File: src/rtl/load_store_unit.sv
// Data-memory initiator: one outstanding load/store, sub-word extract/extend on loads
// and read-modify-write for sub-word stores, result returned on a valid/ready channel.
module load_store_unit #(
  parameter int ADDR_WIDTH      = 64,
  parameter int DATA_WIDTH      = 64,
  parameter int WORD_BYTES_2POW = 3
) (
  input  logic                  clk_in,
  input  logic                  reset,
  input  logic                  req_valid_in,
  output logic                  req_ready_out,
  input  logic                  req_write_in,
  input  logic [1:0]            req_size_in,
  input  logic                  req_unsigned_in,
  input  logic [ADDR_WIDTH-1:0] req_address_in,
  input  logic [DATA_WIDTH-1:0] req_data_in,
  output logic                  resp_valid_out,
  input  logic                  resp_ready_in,
  output logic [DATA_WIDTH-1:0] resp_data_out,
  output logic                  resp_error_out,
  output logic [ADDR_WIDTH-1:0] mem_address_out,
  output logic [DATA_WIDTH-1:0] mem_data_out,
  output logic                  mem_writeEnable_out,
  output logic                  mem_readEnable_out,
  input  logic [DATA_WIDTH-1:0] mem_data_in
);
  localparam int NB = DATA_WIDTH / 8;
  localparam int OW = WORD_BYTES_2POW;

  typedef enum logic [2:0] {S_IDLE, S_LOAD, S_READ, S_WRITE, S_RESP} state_t;

  state_t                r_state, w_next;
  logic [1:0]            r_size;
  logic                  r_unsigned;
  logic [ADDR_WIDTH-1:0] r_addr;
  logic [DATA_WIDTH-1:0] r_data, r_wdata, r_rdata;
  logic                  r_err;

  logic                  w_accept, w_misal, w_mem_act;
  logic [OW-1:0]         w_req_off, w_align_mask, w_off;
  logic [OW+2:0]         w_shamt;
  logic [DATA_WIDTH-1:0] w_shifted, w_ld_ext, w_sdata_sh, w_merged;
  logic [NB-1:0]         w_bmask;

  assign w_accept     = req_valid_in && (r_state == S_IDLE);
  assign w_req_off    = req_address_in[OW-1:0];
  // Low offset bits that must be zero for the requested size.
  assign w_align_mask = OW'((1 << req_size_in) - 1);
  assign w_misal      = |(w_req_off & w_align_mask);

  always_ff @(posedge clk_in or negedge reset) begin
    if (!reset) r_state <= S_IDLE;
    else        r_state <= w_next;
  end

  always_comb begin
    w_next = r_state;
    case (r_state)
      S_IDLE: if (w_accept) begin
        if (w_misal)                 w_next = S_RESP;
        else if (!req_write_in)      w_next = S_LOAD;
        else if (req_size_in == 2'b11) w_next = S_WRITE;
        else                         w_next = S_READ;
      end
      S_LOAD:  w_next = S_RESP;
      S_READ:  w_next = S_WRITE;
      S_WRITE: w_next = S_RESP;
      S_RESP:  if (resp_ready_in) w_next = S_IDLE;
      default: w_next = S_IDLE;
    endcase
  end

  assign w_off      = r_addr[OW-1:0];
  assign w_shamt    = {w_off, 3'b000};
  assign w_shifted  = mem_data_in >> w_shamt;
  assign w_sdata_sh = r_data << w_shamt;
  assign w_bmask    = NB'((1 << (1 << r_size)) - 1) << w_off;

  always_comb begin
    w_ld_ext = w_shifted;
    case (r_size)
      2'b00: w_ld_ext = {{(DATA_WIDTH-8){~r_unsigned & w_shifted[7]}},   w_shifted[7:0]};
      2'b01: w_ld_ext = {{(DATA_WIDTH-16){~r_unsigned & w_shifted[15]}}, w_shifted[15:0]};
      2'b10: w_ld_ext = {{(DATA_WIDTH-32){~r_unsigned & w_shifted[31]}}, w_shifted[31:0]};
      default: w_ld_ext = w_shifted;
    endcase
  end

  // Little-endian lane merge: selected lanes take shifted store data, others keep memory.
  for (genvar k = 0; k < NB; k++) begin : g_lane
    assign w_merged[8*k +: 8] = w_bmask[k] ? w_sdata_sh[8*k +: 8] : mem_data_in[8*k +: 8];
  end

  always_ff @(posedge clk_in or negedge reset) begin
    if (!reset) begin
      r_size     <= '0;
      r_unsigned <= 1'b0;
      r_addr     <= '0;
      r_data     <= '0;
      r_wdata    <= '0;
      r_rdata    <= '0;
      r_err      <= 1'b0;
    end else begin
      if (w_accept) begin
        r_size     <= req_size_in;
        r_unsigned <= req_unsigned_in;
        r_addr     <= req_address_in;
        r_data     <= req_data_in;
        r_wdata    <= req_data_in;  // double stores write this verbatim
        r_rdata    <= '0;
        r_err      <= w_misal;
      end
      if (r_state == S_LOAD) r_rdata <= w_ld_ext;
      if (r_state == S_READ) r_wdata <= w_merged;
    end
  end

  // Memory port is decoded purely from state and latched fields.
  assign w_mem_act           = (r_state == S_LOAD) || (r_state == S_READ) || (r_state == S_WRITE);
  assign mem_readEnable_out  = (r_state == S_LOAD) || (r_state == S_READ);
  assign mem_writeEnable_out = (r_state == S_WRITE);
  assign mem_address_out     = w_mem_act ? {r_addr[ADDR_WIDTH-1:OW], {OW{1'b0}}} : '0;
  assign mem_data_out        = (r_state == S_WRITE) ? r_wdata : '0;

  assign req_ready_out  = (r_state == S_IDLE);
  assign resp_valid_out = (r_state == S_RESP);
  assign resp_data_out  = (r_state == S_RESP) ? r_rdata : '0;
  assign resp_error_out = (r_state == S_RESP) && r_err;
endmodule
File: config.mk
export PLATFORM = ihp-sg13g2
export DESIGN_NAME = load_store_unit
export DESIGN_NICKNAME = d
export VERILOG_FILES = /design/src/rtl/load_store_unit.sv
export SDC_FILE = /design/constraint.sdc
export NUM_CORES = 1
export LEC_CHECK = 0
export ABC_AREA = 1
export BUFFER_PORTS_ARGS = -buffer_cell sg13g2_buf_2
export CORE_MARGIN = 20
export CORE_UTILIZATION = 45
export DETAILED_ROUTE_END_ITERATION = 8
export GPL_TIMING_DRIVEN = 0
export PLACE_DENSITY_LB_ADDON = 0.12
export SLEW_MARGIN = 20
export SYNTH_ARGS = -nofsm -noshare
export SYNTH_HDL_FRONTEND = slang
export SYNTH_SLANG_ARGS = --single-unit
File: constraint.sdc
create_clock -name clk_in -period 1.6 [get_ports clk_in]
set_input_delay 0.32 -clock clk_in [delete_from_list [all_inputs] [get_ports clk_in]]
set_output_delay 0.32 -clock clk_in [all_outputs]
set_load 0.1 [all_outputs]
**Word level (Yosys, flattened, before mapping)**

Cells that the tools add are included.
W data, S select, Z words.

- Register bits: 263
- Word-level logic and storage cells: 63
- Input port bits: 200
- Output and inout port bits: 197

- Bitwise gates (word level): 5
- Add/sub/neg operators: 2
- Shift operators: 6
- Muxes and demuxes: 22
- Reduce and logical (&&, ||, !) cells: 11
- Equal/unequal tests: 9

Operators by type and width:

| cell | number |
|---|---|
| $mux W64 | 7 |
| $pmux W64 S3 | 1 |
| $mux W8 | 8 |
| $shl A64 B6 Y64 | 1 |
| $shr A64 B6 Y64 | 1 |
| $shl A1 B2 Y32 const A | 1 |
| $shl A1 B32 Y8 const A | 1 |
| $pmux W3 S4 | 1 |
| $mux W3 | 3 |
| $shl A8 B3 Y8 | 1 |
| $sub A8 B2 Y8 const B | 1 |
| $eq A3 B2 Y1 const B | 2 |
| $eq A2 B2 Y1 const B | 2 |
| $ne A2 B1 Y1 const B | 2 |
| $reduce_bool A2 Y1 | 2 |
| $and A1 B1 Y1 | 3 |
| $and A3 B3 Y3 | 1 |
| $eq A3 B1 Y1 const B | 1 |
| $eq A3 B3 Y1 const B | 1 |
| $logic_not A3 Y1 | 1 |
| $reduce_or A3 Y1 | 1 |
| $shl A1 B2 Y3 const A | 1 |
| $sub A3 B2 Y3 const B | 1 |
| $eq A2 B1 Y1 const B | 1 |
| 8 further kinds | 10 |

**Depth between registers and ports, before layout**

Gate-level depths: netlist of the first run.

- Depth after elaboration: 7
- Mapped depth: 15
- Gate-level depth less buffers: 11

**Least setup slack after synthesis of the first run**

Ideal clock, no wire load.

- Kind: reg-to-output
- Start: register r_state[0]
- End: output port mem_data_out[10]
- Path buffers: 3
- Arrival time: 2,305 ps
- Data required time: 1,280 ps
- Stages on the path, launching flop included: 8
- Path slack: -1,025 ps
- Cell sequence: dfrbpq_1 -> buf_4 -> inv_1 -> nor3_1 -> inv_1 -> buf_2 -> buf_1 -> nor2b_1

- Longest elaborated chain between the ends: 2

RTL lines:

| element | RTL line | text |
|---|---|---|
| start: declaration | 32 | `state_t r_state, w_next;` |
| start signal: assignment | 53 | `else r_state <= w_next;` |
| $eq A3 B2 Y1 | - |  |
| named net mem_writeEnable_out | 23 | `output logic mem_writeEnable_out,` |
| $mux W64 | 123 | `assign mem_data_out = (r_state == S_WRITE) ? r_wdata : '0;` |
| end: declaration | 22 | `output logic [DATA_WIDTH-1:0] mem_data_out,` |

The timed path passes the listed nets, and every way through them passes these cells.

**Final worst setup path of the first run**

- Start: register r_state[0]
- End: output port mem_address_out[27]

- Longest elaborated chain between the ends: 4
- Elaborated cells between the ends (all ways): 6
- Those cells by class: eq/ne: 3; mux: 1; reduce/logical: 2

RTL lines:

| element | RTL line | text |
|---|---|---|
| $eq A3 B1 Y1 or $eq A3 B2 Y1 (tied branches) | 119 | `assign w_mem_act = (r_state == S_LOAD) \|\| (r_state == S_READ) \|\| (r_state == S_WRITE);` |
| $logic_or A1 B1 Y1 | 119 |  |
| $logic_or A1 B1 Y1 (*) | 119 |  |
| $mux W64 (*) | 122 | `assign mem_address_out = w_mem_act ? {r_addr[ADDR_WIDTH-1:OW], {OW{1'b0}}} : '0;` |
| end: declaration | 21 | `output logic [ADDR_WIDTH-1:0] mem_address_out,` |

Every way passes the cells marked *; elsewhere a longest branch is shown, timed or not.

==> flow_metrics.env, run 1 <==
export IMPL_ctsHoldBuffers=0
export IMPL_syn2layout_area_growth_pct=50.9
export IMPL_timing_rr_start="r_addr[0]$_DFFE_PN0P_"
export IMPL_relSlewSlack_pct=87.8
export IMPL_powerDensity_nw_per_um2=1050
export IMPL_fin_ws_ns=-0.0400
export IMPL_synthTopCellsByArea="dfrbpq_1 43%, nand2_1 12%, o21ai_1 9.3%, nor2b_1 5.6%, mux2_1 4.0%"
export IMPL_gp_congestion=0.659
export IMPL_yosys_area_top_type_share_pct=42.7
export IMPL_synth_ff_type="dfrbpq_1"
export IMPL_critical_path_top_delay_family="buffers and inverters"
export IMPL_p_comb_share_pct=56.8
export IMPL_min_path_cells=3
export IMPL_maxCapViolations=0
export IMPL_crit_required_ns=1.28
export IMPL_drc=0
export IMPL_syn_area_per_cell_um2=14.2
export IMPL_io_buffers=388
export IMPL_clockBufferDepth=3
export IMPL_start_util_pct=46.1
export IMPL_path_buf_inv=6
export IMPL_status="finished with violations"
export IMPL_worstMarginPinSlew_ns=0.306
export IMPL_drv_fanout=0
export IMPL_synth_top_area_cell="dfrbpq_1"
export IMPL_syn_area_um2=30100
export IMPL_critPathKind="reg2out"
export IMPL_p_leak_nw=1760
export IMPL_fmax_mhz=610
export IMPL_seq_power_share_pct=30.2
export IMPL_r2r_end="r_wdata[54]$_DFFE_PN0P_"
export IMPL_grt_max_degree=11
export IMPL_total_power_mw=47.7
export IMPL_ys_ff_latch=263
export IMPL_antennaDiodeCount=0
export IMPL_htree_levels=3
export IMPL_hold_end="r_data[37]$_DFFE_PN0P_"
export IMPL_layout_min_cycle_time_ns=1.64
export IMPL_clock_sinks=263
export IMPL_nets=3133
export IMPL_grt_pass1_wl_mm=157
export IMPL_cts_buffers=42
export IMPL_root_buffer="buf_8"
export IMPL_cp_common_cell="buf_8"
export IMPL_drt_iter0_drc=1833
export IMPL_ios=397
export IMPL_antenna_found_initial=0
export IMPL_vdd_drop_max_v=0.0281
export IMPL_synth_most_common_cell="nand2_1"
export IMPL_hp_start="req_data_in[37]"
export IMPL_cp_data_arrival_time_ns=1.32
export IMPL_num_vias=19400
export IMPL_cts_tree="done"
export IMPL_layout_drive_gt1_share_pct=36.5
export IMPL_hold_viol=0
export IMPL_rrSetupSlack_ns=0
export IMPL_synth_top_cells_by_count="496 x nand2_1, 308 x o21ai_1, 263 x dfrbpq_1, 186 x nor2b_1, 166 x inv_1"
export IMPL_rsz0062_at_grt="true"
export IMPL_finalClockSkew_ns=0.0100
export IMPL_timing_final_crit_share_pct=102
export IMPL_swShare_pct=37.7
export IMPL_die_area_um2=89300
export IMPL_die_w_um=299
export IMPL_synth_warnings=1
export IMPL_drt_pass1_iterations=5
export IMPL_routed_wl_mm=116
export IMPL_slew_viol_final=0
export IMPL_final_antenna_net_count=0
export IMPL_core_um2=65400
export IMPL_violations="setup timing"
export IMPL_clkLatencyLatePin_ns=0.32
export IMPL_dp_cells=2717
export IMPL_intPower_mw=29.7
export IMPL_postSynthCellCount=2128
export IMPL_setup_violations=12
export IMPL_setup_tns_ns=-0.145
export IMPL_die_height_um=299
export IMPL_ys_seq_area_share_pct=42.7
export IMPL_stdcell_count=2939
export IMPL_rows=67
export IMPL_clock_power_share_pct=13.0
export IMPL_hp_class="in2reg"
export IMPL_grt_pass1_vias=18700
export IMPL_synth_distinct_cells=32
export IMPL_postLayoutCoreUtil_pct=69.5
export IMPL_path_max_fanout=8
export IMPL_cpPeakStageDelay_ns=0.21
export IMPL_placed_area_um2=35600
export IMPL_nWellTaps=0
export IMPL_r2r_cells=12
export IMPL_routedWlPerCell_um=39.5
export IMPL_grtUsageTotal_pct=16.0
export IMPL_gr_total_overflow=0
export IMPL_dp_hpwl_mm=90.5
export IMPL_worstSetupStartpointType="register"
export IMPL_critPathCaptureType="output pin"
export IMPL_power_net_switching_mw=17.9
export IMPL_clk_pin_slew_worst_paths_ns=0.03
export IMPL_cp_slowest_cell="dfrbpq_2"
export IMPL_drt_vias_per_instance=6.60
export IMPL_cp_cell_sequence="buf_1 > o21ai_1 > buf_8 > buf_2 > buf_8 > buf_8 > nor2b_2 > buf_8"
export IMPL_design_area_um2=45500
[worst min-delay path: stages]
cell	delay, ns
buf_2	0.06
nand2_2	0.05
o21ai_1	0.04
[kinds of logic (layout without fill, tap and decap cells)]
kind of cell	after synthesis	after routing	share of synthesized area (%)
AOI/OAI and AO/OA	486	486	15.4
and+or+nand+nor	955	955	25.7
other	1	3	0.0241
buffers and inverters	356	1165	12.1
muxes	67	67	4.03
DFF	263	263	42.7
[what timing repair did]
action | 4_1_cts | 5_1_grt
setup buffers | 153 | 44
pin swaps | 134 | 64
cloned | 0 | 0
setup endpoints to repair | 413 | 379
gates resized for setup | 762 | 239
[worst max-delay path by stage]
stage                                      start  depth (start not counted)                      end  slack (ns)
after floorplan           r_state[0]$_DFFE_PN0P_                          7          mem_data_out[0]       -0.24
after global placement                     reset                          1   r_addr[37]$_DFFE_PN0P_       -2.31
after detailed placement   r_addr[0]$_DFFE_PN0P_                         16  r_wdata[56]$_DFFE_PN0P_       -1.40
after CTS                  r_addr[0]$_DFFE_PN0P_                         17  r_wdata[23]$_DFFE_PN0P_       -0.20
after global routing      r_state[0]$_DFFE_PN0P_                          8      mem_address_out[27]       -0.12
final                     r_state[0]$_DFFE_PN0P_                          8      mem_address_out[27]       -0.04
[stage by stage]
stage	hold slack [ns]	setup slack (ns)
after global routing	0.154	-0.116
after detailed placement	0.281	-1.40
after CTS	0.157	-0.199
after global placement	0.280	-2.31
after floorplan	0.265	-0.238
final	0.183	-0.0400
[sequential cells by signal, indices dropped and copies added, names as in the netlist]
register    count
r_addr         64
r_data         64
r_err           1
r_rdata        64
r_size          2
r_state         3
r_unsigned      1
r_wdata        64
[cell usage in the layout, fill, tap and decap left out, types with 12 or more instances in the layout]
cell        n
buf_1     255
nand3_1    71
nor2_1     45
nand2_1   436
buf_4      56
nand2_2    79
a22oi_1    27
a21o_1     31
nor2b_1    38
buf_2     279
buf_8     287
dfrbpq_1  257
mux2_1     65
nand4_1    35
a21oi_2    27
a21oi_1    81
inv_1     159
o21ai_1   308
nor2b_2   149
nand2b_1   31
inv_2      13
nor2_2     49
a221oi_1   12
buf_16    105
[metal layers]
layer | GRT usage, % | wire length [um] | up-vias
Metal5 | 0.199 | 1350 | -
Metal4 | 3.57 | 14500 | 155
Metal3 | 25.5 | 50000 | 1432
Metal2 | 36.3 | 50200 | 9066
Metal1 | - | - | 8748
[area by class of cell]
type                    instances  area (um^2)
clock buffers                  49         2030
flip-flops and latches        263        12900
tie cells                       3         21.8
clock inverters                 1         5.44
multi-input cells            1508        14700
plain buffers                 163         3160
inverters                     182         1120
fillers                      2992        19900
repair buffers                770        11500
[power by group through the flow]
| stage | sequential, mW | combinational, mW | clock, mW |
|---|---|---|---|
| after CTS | 14.3 | 24.5 | 6.17 |
| after global placement | 14.4 | 18.4 | 0 |
| final | 14.4 | 27.1 | 6.21 |
| after floorplan | 13.9 | 13.7 | 0 |
| after detailed placement | 14.3 | 19.5 | 0 |
| after global routing | 14.6 | 28.1 | 6.41 |
(Power assumes the default switching activity.)
==> run 2: changes to the inputs <==
--- a/config.mk
+++ b/config.mk
@@ -5,7 +5,6 @@
 export SDC_FILE = /design/constraint.sdc
 export NUM_CORES = 1
 export LEC_CHECK = 0
-export ABC_AREA = 1
 export BUFFER_PORTS_ARGS = -buffer_cell sg13g2_buf_2
 export CORE_MARGIN = 20
 export CORE_UTILIZATION = 45
==> flow_metrics.env, run 2 <==
export IMPL_status="finished with violations"
export IMPL_violations="setup timing"
export IMPL_power_net_switching_mw=17.0
export IMPL_synth_ff_type="dfrbpq_1"
export IMPL_setup_tns_ns=-5.77
export IMPL_maxCapViolations=0
export IMPL_synth_most_common_cell="mux2_1"
export IMPL_critPathCaptureType="output pin"
export IMPL_r2r_end="r_data[25]$_DFFE_PN0P_"
export IMPL_setup_violations=138
export IMPL_powerDensity_nw_per_um2=1040
export IMPL_gr_total_overflow=0
export IMPL_syn_area_um2=31300
export IMPL_whs_ns=0.192
export IMPL_htree_levels=3
export IMPL_drv_fanout=0
export IMPL_num_vias=17400
export IMPL_die_w_um=304
export IMPL_drc=0
export IMPL_p_comb_share_pct=56.4
export IMPL_worstMarginPinSlew_ns=0.312
export IMPL_multi_input_area_um2=15900
export IMPL_start_util_pct=45.5
export IMPL_regArea_um2=12900
export IMPL_layout_min_cycle_time_ns=1.70
export IMPL_p_leak_nw=2010
export IMPL_rows=69
export IMPL_finalClockSkew_ns=0.0192
export IMPL_die_area_um2=92200
export IMPL_ys_ff_latch=263
export IMPL_fillers=3115
export IMPL_rsz0062_at_grt="true"
export IMPL_ios=397
export IMPL_grt_pass1_wl_mm=154
export IMPL_clockBufferDepth=3
export IMPL_gp_congestion=0.641
export IMPL_grt_max_degree=9
export IMPL_nets=2692
export IMPL_crit_required_ns=1.28
export IMPL_synth_distinct_cells=35
export IMPL_startpoint="r_state[0]$_DFFE_PN0P_"
export IMPL_postSynthCellCount=1793
export IMPL_swShare_pct=36.0
export IMPL_timing_rr_start="r_state[0]$_DFFE_PN0P_"
export IMPL_clkLatencyLatePin_ns=0.33
export IMPL_drt_iter0_drc=1569
export IMPL_dp_slack_ns=-0.998
export IMPL_dr_wl_metal4_mm=9.42
export IMPL_wl_metal2_mm=49.1
export IMPL_antennaDiodeCount=0
export IMPL_layout_drive_gt1_share_pct=32.9
export IMPL_r2r_cells=12
export IMPL_seq_power_share_pct=30.5
export IMPL_fmax_mhz=587
export IMPL_critPathKind="reg2out"
export IMPL_die_height_um=304
export IMPL_grt_pass1_vias=17500
export IMPL_drt_pass1_iterations=5
export IMPL_core_um2=68700
export IMPL_path_max_fanout=8
export IMPL_cp_data_arrival_time_ns=1.38
export IMPL_vdd_drop_max_v=0.0320
export IMPL_dp_hpwl_mm=90.1
export IMPL_ctsHoldBuffers=0
export IMPL_postLayoutCoreUtil_pct=66.1
export IMPL_synth_warnings=1
export IMPL_routedWlPerCell_um=45.3
export IMPL_ys_seq_area_share_pct=41.2
export IMPL_grtUsageTotal_pct=15.2
export IMPL_clock_power_share_pct=13.1
export IMPL_syn2layout_area_growth_pct=45.1
export IMPL_layout_common_cells="318 x mux2_1, 268 x buf_2, 265 x buf_8"
export IMPL_synth_top_cells_by_count="325 x mux2_1, 263 x dfrbpq_1, 230 x and2_1, 116 x o21ai_1, 104 x a22oi_1"
export IMPL_nWellTaps=0
export IMPL_yosys_area_top_type_share_pct=41.2
export IMPL_cp_endpoint="mem_data_out[22]"
export IMPL_hp_class="in2reg"
export IMPL_dr_wl_metal3_mm=54.0
export IMPL_cts_buffers=42
export IMPL_fin_ws_ns=-0.105
export IMPL_relSlewSlack_pct=87.6
export IMPL_worstSetupStartpointType="register"
export IMPL_synthTopCellsByArea="dfrbpq_1 41%, mux2_1 19%, and2_1 6.7%, a22oi_1 3.6%, o21ai_1 3.4%"
export IMPL_antenna_found_initial=0
export IMPL_cts_tree="done"
export IMPL_synth_top_area_cell="dfrbpq_1"
export IMPL_hold_viol=0
export IMPL_rrSetupSlack_ns=-0.01
export IMPL_layout_commonest_cell="mux2_1"
export IMPL_io_buffers=375
export IMPL_timing_final_crit_share_pct=107
export IMPL_final_antenna_net_count=0
export IMPL_clk_pin_slew_worst_paths_ns=0.02
export IMPL_routed_wl_mm=113
export IMPL_intPower_mw=30.2
export IMPL_clock_sinks=263
export IMPL_slew_viol_final=0
export IMPL_root_buffer="buf_8"
export IMPL_syn_area_per_cell_um2=17.5
export IMPL_drt_vias_per_instance=6.96
[run 2: kinds of logic after synthesis]
| kind of cell | synth area share (%) |
|---|---|
| muxes | 21.7 |
| buffers and inverters | 8.87 |
| and+or+nand+nor | 17.6 |
| DFF | 41.2 |
| AOI/OAI and AO/OA | 10.6 |
| other | 0.0232 |
[run 2: worst min path at each step]
stage                                start                endpoint  slack [ns]  cells after the start
global route            req_address_in[15]  r_addr[15]$_DFFE_PN0P_        0.16                      2
detailed placement  r_rdata[7]$_DFFE_PN0P_  r_rdata[7]$_DFFE_PN0P_        0.28                      2
global placement         r_err$_DFFE_PN0P_       r_err$_DFFE_PN0P_        0.28                      2
floorplan                r_err$_DFFE_PN0P_       r_err$_DFFE_PN0P_        0.26                      2
CTS                     req_address_in[15]  r_addr[15]$_DFFE_PN0P_        0.16                      2
finish                  req_address_in[15]  r_addr[15]$_DFFE_PN0P_        0.19                      2
[run 2: cell type report]
type	count	share of cell area (%)
Buffer	208	7.84
Clock buffer	49	4.46
Clock inverter	1	0.0120
Inverter	24	0.308
Multi-Input combinational cell	1286	34.9
Sequential cell	263	28.4
Tie cell	3	0.0479
Timing Repair Buffer	664	24.0
[run 2: metrics by stage]
step           power [mW]  cells  area, um^2
6_report             47.2   2498       45400
5_1_grt              48.7   2498       45400
4_1_cts              44.2   2446       43200
3_5_place_dp         34.6   2361       36100
3_3_place_gp         33.6   2170       34700
2_1_floorplan        28.4   1795       31300
[run 2: what timing repair did]
item / CTS / global route
gates resized for setup: 658 / 232
endpoints found under the setup margin: 451 / 404
setup buffers: 43 / 57
pin swaps: 40 / 43
[run 2: worst max-delay path, stage by stage (launching register included)]
cell and delay, ns:
dfrbpq_2 0.22, nor2b_2 0.13, and2_2 0.15, buf_8 0.09, buf_16 0.09, buf_16 0.08, buf_1 0.07, and2_1 0.12
buf_8 0.12
[run 2: metal layers]
metal | vias to the layer above | part of all wire, % | GRT usage [%]
Metal5 | - | 0.64 | 0.0331
Metal4 | 79 | 8.3 | 2.38
Metal3 | 1033 | 48 | 26.5
Metal2 | 8318 | 43 | 32.6
Metal1 | 7957 | - | -
[run 2: power groups by stage]
stage          logic, mW  clock network [mW]  registers [mW]
2_1_floorplan       14.7                   0            13.7
3_3_place_gp        19.2                   0            14.4
3_5_place_dp        20.3                   0            14.3
4_1_cts             23.8                6.17            14.3
5_1_grt             27.7                6.42            14.6
6_report            26.6                6.20            14.4
==> run 3: changes to the inputs <==
--- a/config.mk
+++ b/config.mk
@@ -5,11 +5,13 @@
 export SDC_FILE = /design/constraint.sdc
 export NUM_CORES = 1
 export LEC_CHECK = 0
+export ABC_CLOCK_PERIOD_IN_PS = 1600
 export BUFFER_PORTS_ARGS = -buffer_cell sg13g2_buf_2
 export CORE_MARGIN = 20
-export CORE_UTILIZATION = 45
+export CORE_UTILIZATION = 25
 export DETAILED_ROUTE_END_ITERATION = 8
 export GPL_TIMING_DRIVEN = 0
+export HOLD_SLACK_MARGIN = 0.1
 export PLACE_DENSITY_LB_ADDON = 0.12
 export SLEW_MARGIN = 20
 export SYNTH_ARGS = -nofsm -noshare
==> flow_metrics.env, run 3 (same netlist as run 2, synthesis figures left out) <==
export IMPL_num_vias=16900
export IMPL_path_buf_inv=5
export IMPL_layout_commonest_cell="mux2_1"
export IMPL_nets=2687
export IMPL_worstMarginPinSlew_ns=0.361
export IMPL_start_util_pct=25.5
export IMPL_fillers=7658
export IMPL_gr_total_overflow=0
export IMPL_cp_common_cell="buf_8"
export IMPL_slew_viol_final=0
export IMPL_design_area_um2=45800
export IMPL_io_buffers=375
export IMPL_syn2layout_area_growth_pct=46.2
export IMPL_total_power_mw=48.4
export IMPL_powerDensity_nw_per_um2=1060
export IMPL_power_net_switching_mw=17.6
export IMPL_cp_data_arrival_time_ns=1.36
export IMPL_cts_buffers=42
export IMPL_relSlewSlack_pct=85.6
export IMPL_setup_violations=85
export IMPL_layout_drive_gt1_share_pct=34.3
export IMPL_layout_common_cells="318 x mux2_1, 275 x buf_2, 257 x dfrbpq_1"
export IMPL_crit_required_ns=1.28
export IMPL_fin_ws_ns=-0.0759
export IMPL_worstSetupStartpointType="register"
export IMPL_core_um2=123000
export IMPL_clock_power_share_pct=14.0
export IMPL_grt_max_degree=9
export IMPL_layout_min_cycle_time_ns=1.68
export IMPL_finalClockSkew_ns=0.0160
export IMPL_stdcell_count=2493
export IMPL_gp_congestion=0.583
export IMPL_antenna_found_initial=1
export IMPL_die_height_um=394
export IMPL_swShare_pct=36.3
export IMPL_drt_vias_per_instance=6.78
export IMPL_clkLatencyLatePin_ns=0.29
export IMPL_hold_viol=0
export IMPL_intPower_mw=30.8
export IMPL_p_comb_share_pct=56.2
export IMPL_final_antenna_net_count=0
export IMPL_grt_pass1_vias=17700
export IMPL_routed_wl_mm=130
export IMPL_drc=0
export IMPL_critPathCaptureType="output pin"
export IMPL_routedWlPerCell_um=52.3
export IMPL_clock_sinks=263
export IMPL_hp_class="in2reg"
export IMPL_drv_fanout=0
export IMPL_rows=92
export IMPL_nWellTaps=0
export IMPL_htree_levels=3
export IMPL_cpPeakStageDelay_ns=0.20
export IMPL_ios=397
export IMPL_timing_final_crit_share_pct=105
export IMPL_p_leak_nw=5310
export IMPL_fmax_mhz=597
export IMPL_dp_slack_ns=-1.10
export IMPL_violations="setup timing"
export IMPL_die_w_um=394
export IMPL_seq_power_share_pct=29.8
export IMPL_maxCapViolations=0
export IMPL_root_buffer="buf_16"
export IMPL_whs_ns=0.228
export IMPL_ctsHoldBuffers=0
export IMPL_status="finished with violations"
export IMPL_path_max_fanout=8
export IMPL_vdd_drop_max_v=0.0145
export IMPL_clk_pin_slew_worst_paths_ns=0.03
export IMPL_critPathKind="reg2out"
export IMPL_dp_cells=2364
export IMPL_cts_tree="done"
export IMPL_grt_pass1_wl_mm=173
export IMPL_placed_area_um2=36100
export IMPL_drt_iter0_drc=1251
export IMPL_clockBufferDepth=3
export IMPL_critical_path_top_delay_family="buffers and inverters"
export IMPL_cp_slowest_cell="dfrbpq_2"
export IMPL_drt_pass1_iterations=5
export IMPL_cp_cell_sequence="nor2b_2 > and2_2 > buf_8 > buf_16 > buf_2 > buf_8 > and2_1 > buf_8"
export IMPL_die_area_um2=155000
export IMPL_dp_hpwl_mm=110
export IMPL_grtUsageTotal_pct=10.6
export IMPL_rsz0062_at_grt="true"
export IMPL_antennaDiodeCount=0
run 3: cell types whose count changed in the layout (fill, tap and decap cells not counted), moves of 15 or more:
cell    delta
buf_8     -24
buf_1     -19
buf_4     +16
buf_16    +15
run 3: what timing repair did:
| action | CTS | global route |
|---|---|---|
| gates resized for setup | 743 | 212 |
| setup buffers | 38 | 61 |
| pin swaps | 38 | 52 |
| setup endpoints to repair | 451 | 396 |
run 3: area by class of cell:
type,count,area [um^2],share of cell area (%)
tie cells,3,21.8,0.0476
inverters,24,154,0.337
clock buffers,49,2220,4.86
repair buffers,663,11000,24.1
multi-input cells,1286,15900,34.8
flip-flops and latches,263,12900,28.2
clock inverters,1,5.44,0.0119
plain buffers,204,3500,7.65
run 3: through the flow:
step	utilization (%)	TNS, ns
6_report	37.3	-3.06
5_1_grt	37.3	-21.04
4_1_cts	35.7	-12.92
3_5_place_dp	29.4	-248.35
3_3_place_gp	28.3	-657.89
2_1_floorplan	-	0
run 3: worst reg2reg max path, stage by stage, from the launching register on:
cell	delay (ns)
dfrbpq_2	0.20
nor2b_2	0.13
buf_1	0.09
buf_2	0.08
buf_1	0.07
buf_2	0.08
buf_1	0.06
buf_1	0.07
nand3b_1	0.27
buf_2	0.18
a21oi_1	0.11
a22oi_1	0.08
nand3_1	0.08
run 3: power groups by stage:
stage,sequential [mW],clock (mW),combinational [mW]
after global placement,14.5,0,20.1
final,14.4,6.78,27.2
after detailed placement,14.4,0,21.1
after global routing,14.6,7.06,28.5
after floorplan,13.7,0,14.7
after CTS,14.4,6.80,25.1
run 3: final timing paths:
path                                   startpoint  cells past startpoint  slack, ns                      end
max in group asynchronous                   reset                      6       0.11    r_data[9]$_DFFE_PN0P_
setup reg to reg           r_state[0]$_DFFE_PN0P_                     12      -0.01  r_rdata[26]$_DFFE_PN0P_
hold reg to reg                 r_err$_DFFE_PN0P_                      2       0.28        r_err$_DFFE_PN0P_
setup / recovery           r_state[0]$_DFFE_PN0P_                      8      -0.08         mem_data_out[51]
hold / removal                    req_unsigned_in                      2       0.23   r_unsigned$_DFFE_PN0P_
min in group asynchronous                   reset                      3       0.65  r_wdata[38]$_DFFE_PN0P_
run 3: metal layers:
metal	wire [um]	track usage, %	up-vias	share of wire (%)
Metal4	6800	0.819	43	5.2
Metal1	-	-	7956	-
Metal5	516	0.0351	-	0.40
Metal3	63000	18.8	669	48
Metal2	59900	23.0	8225	46
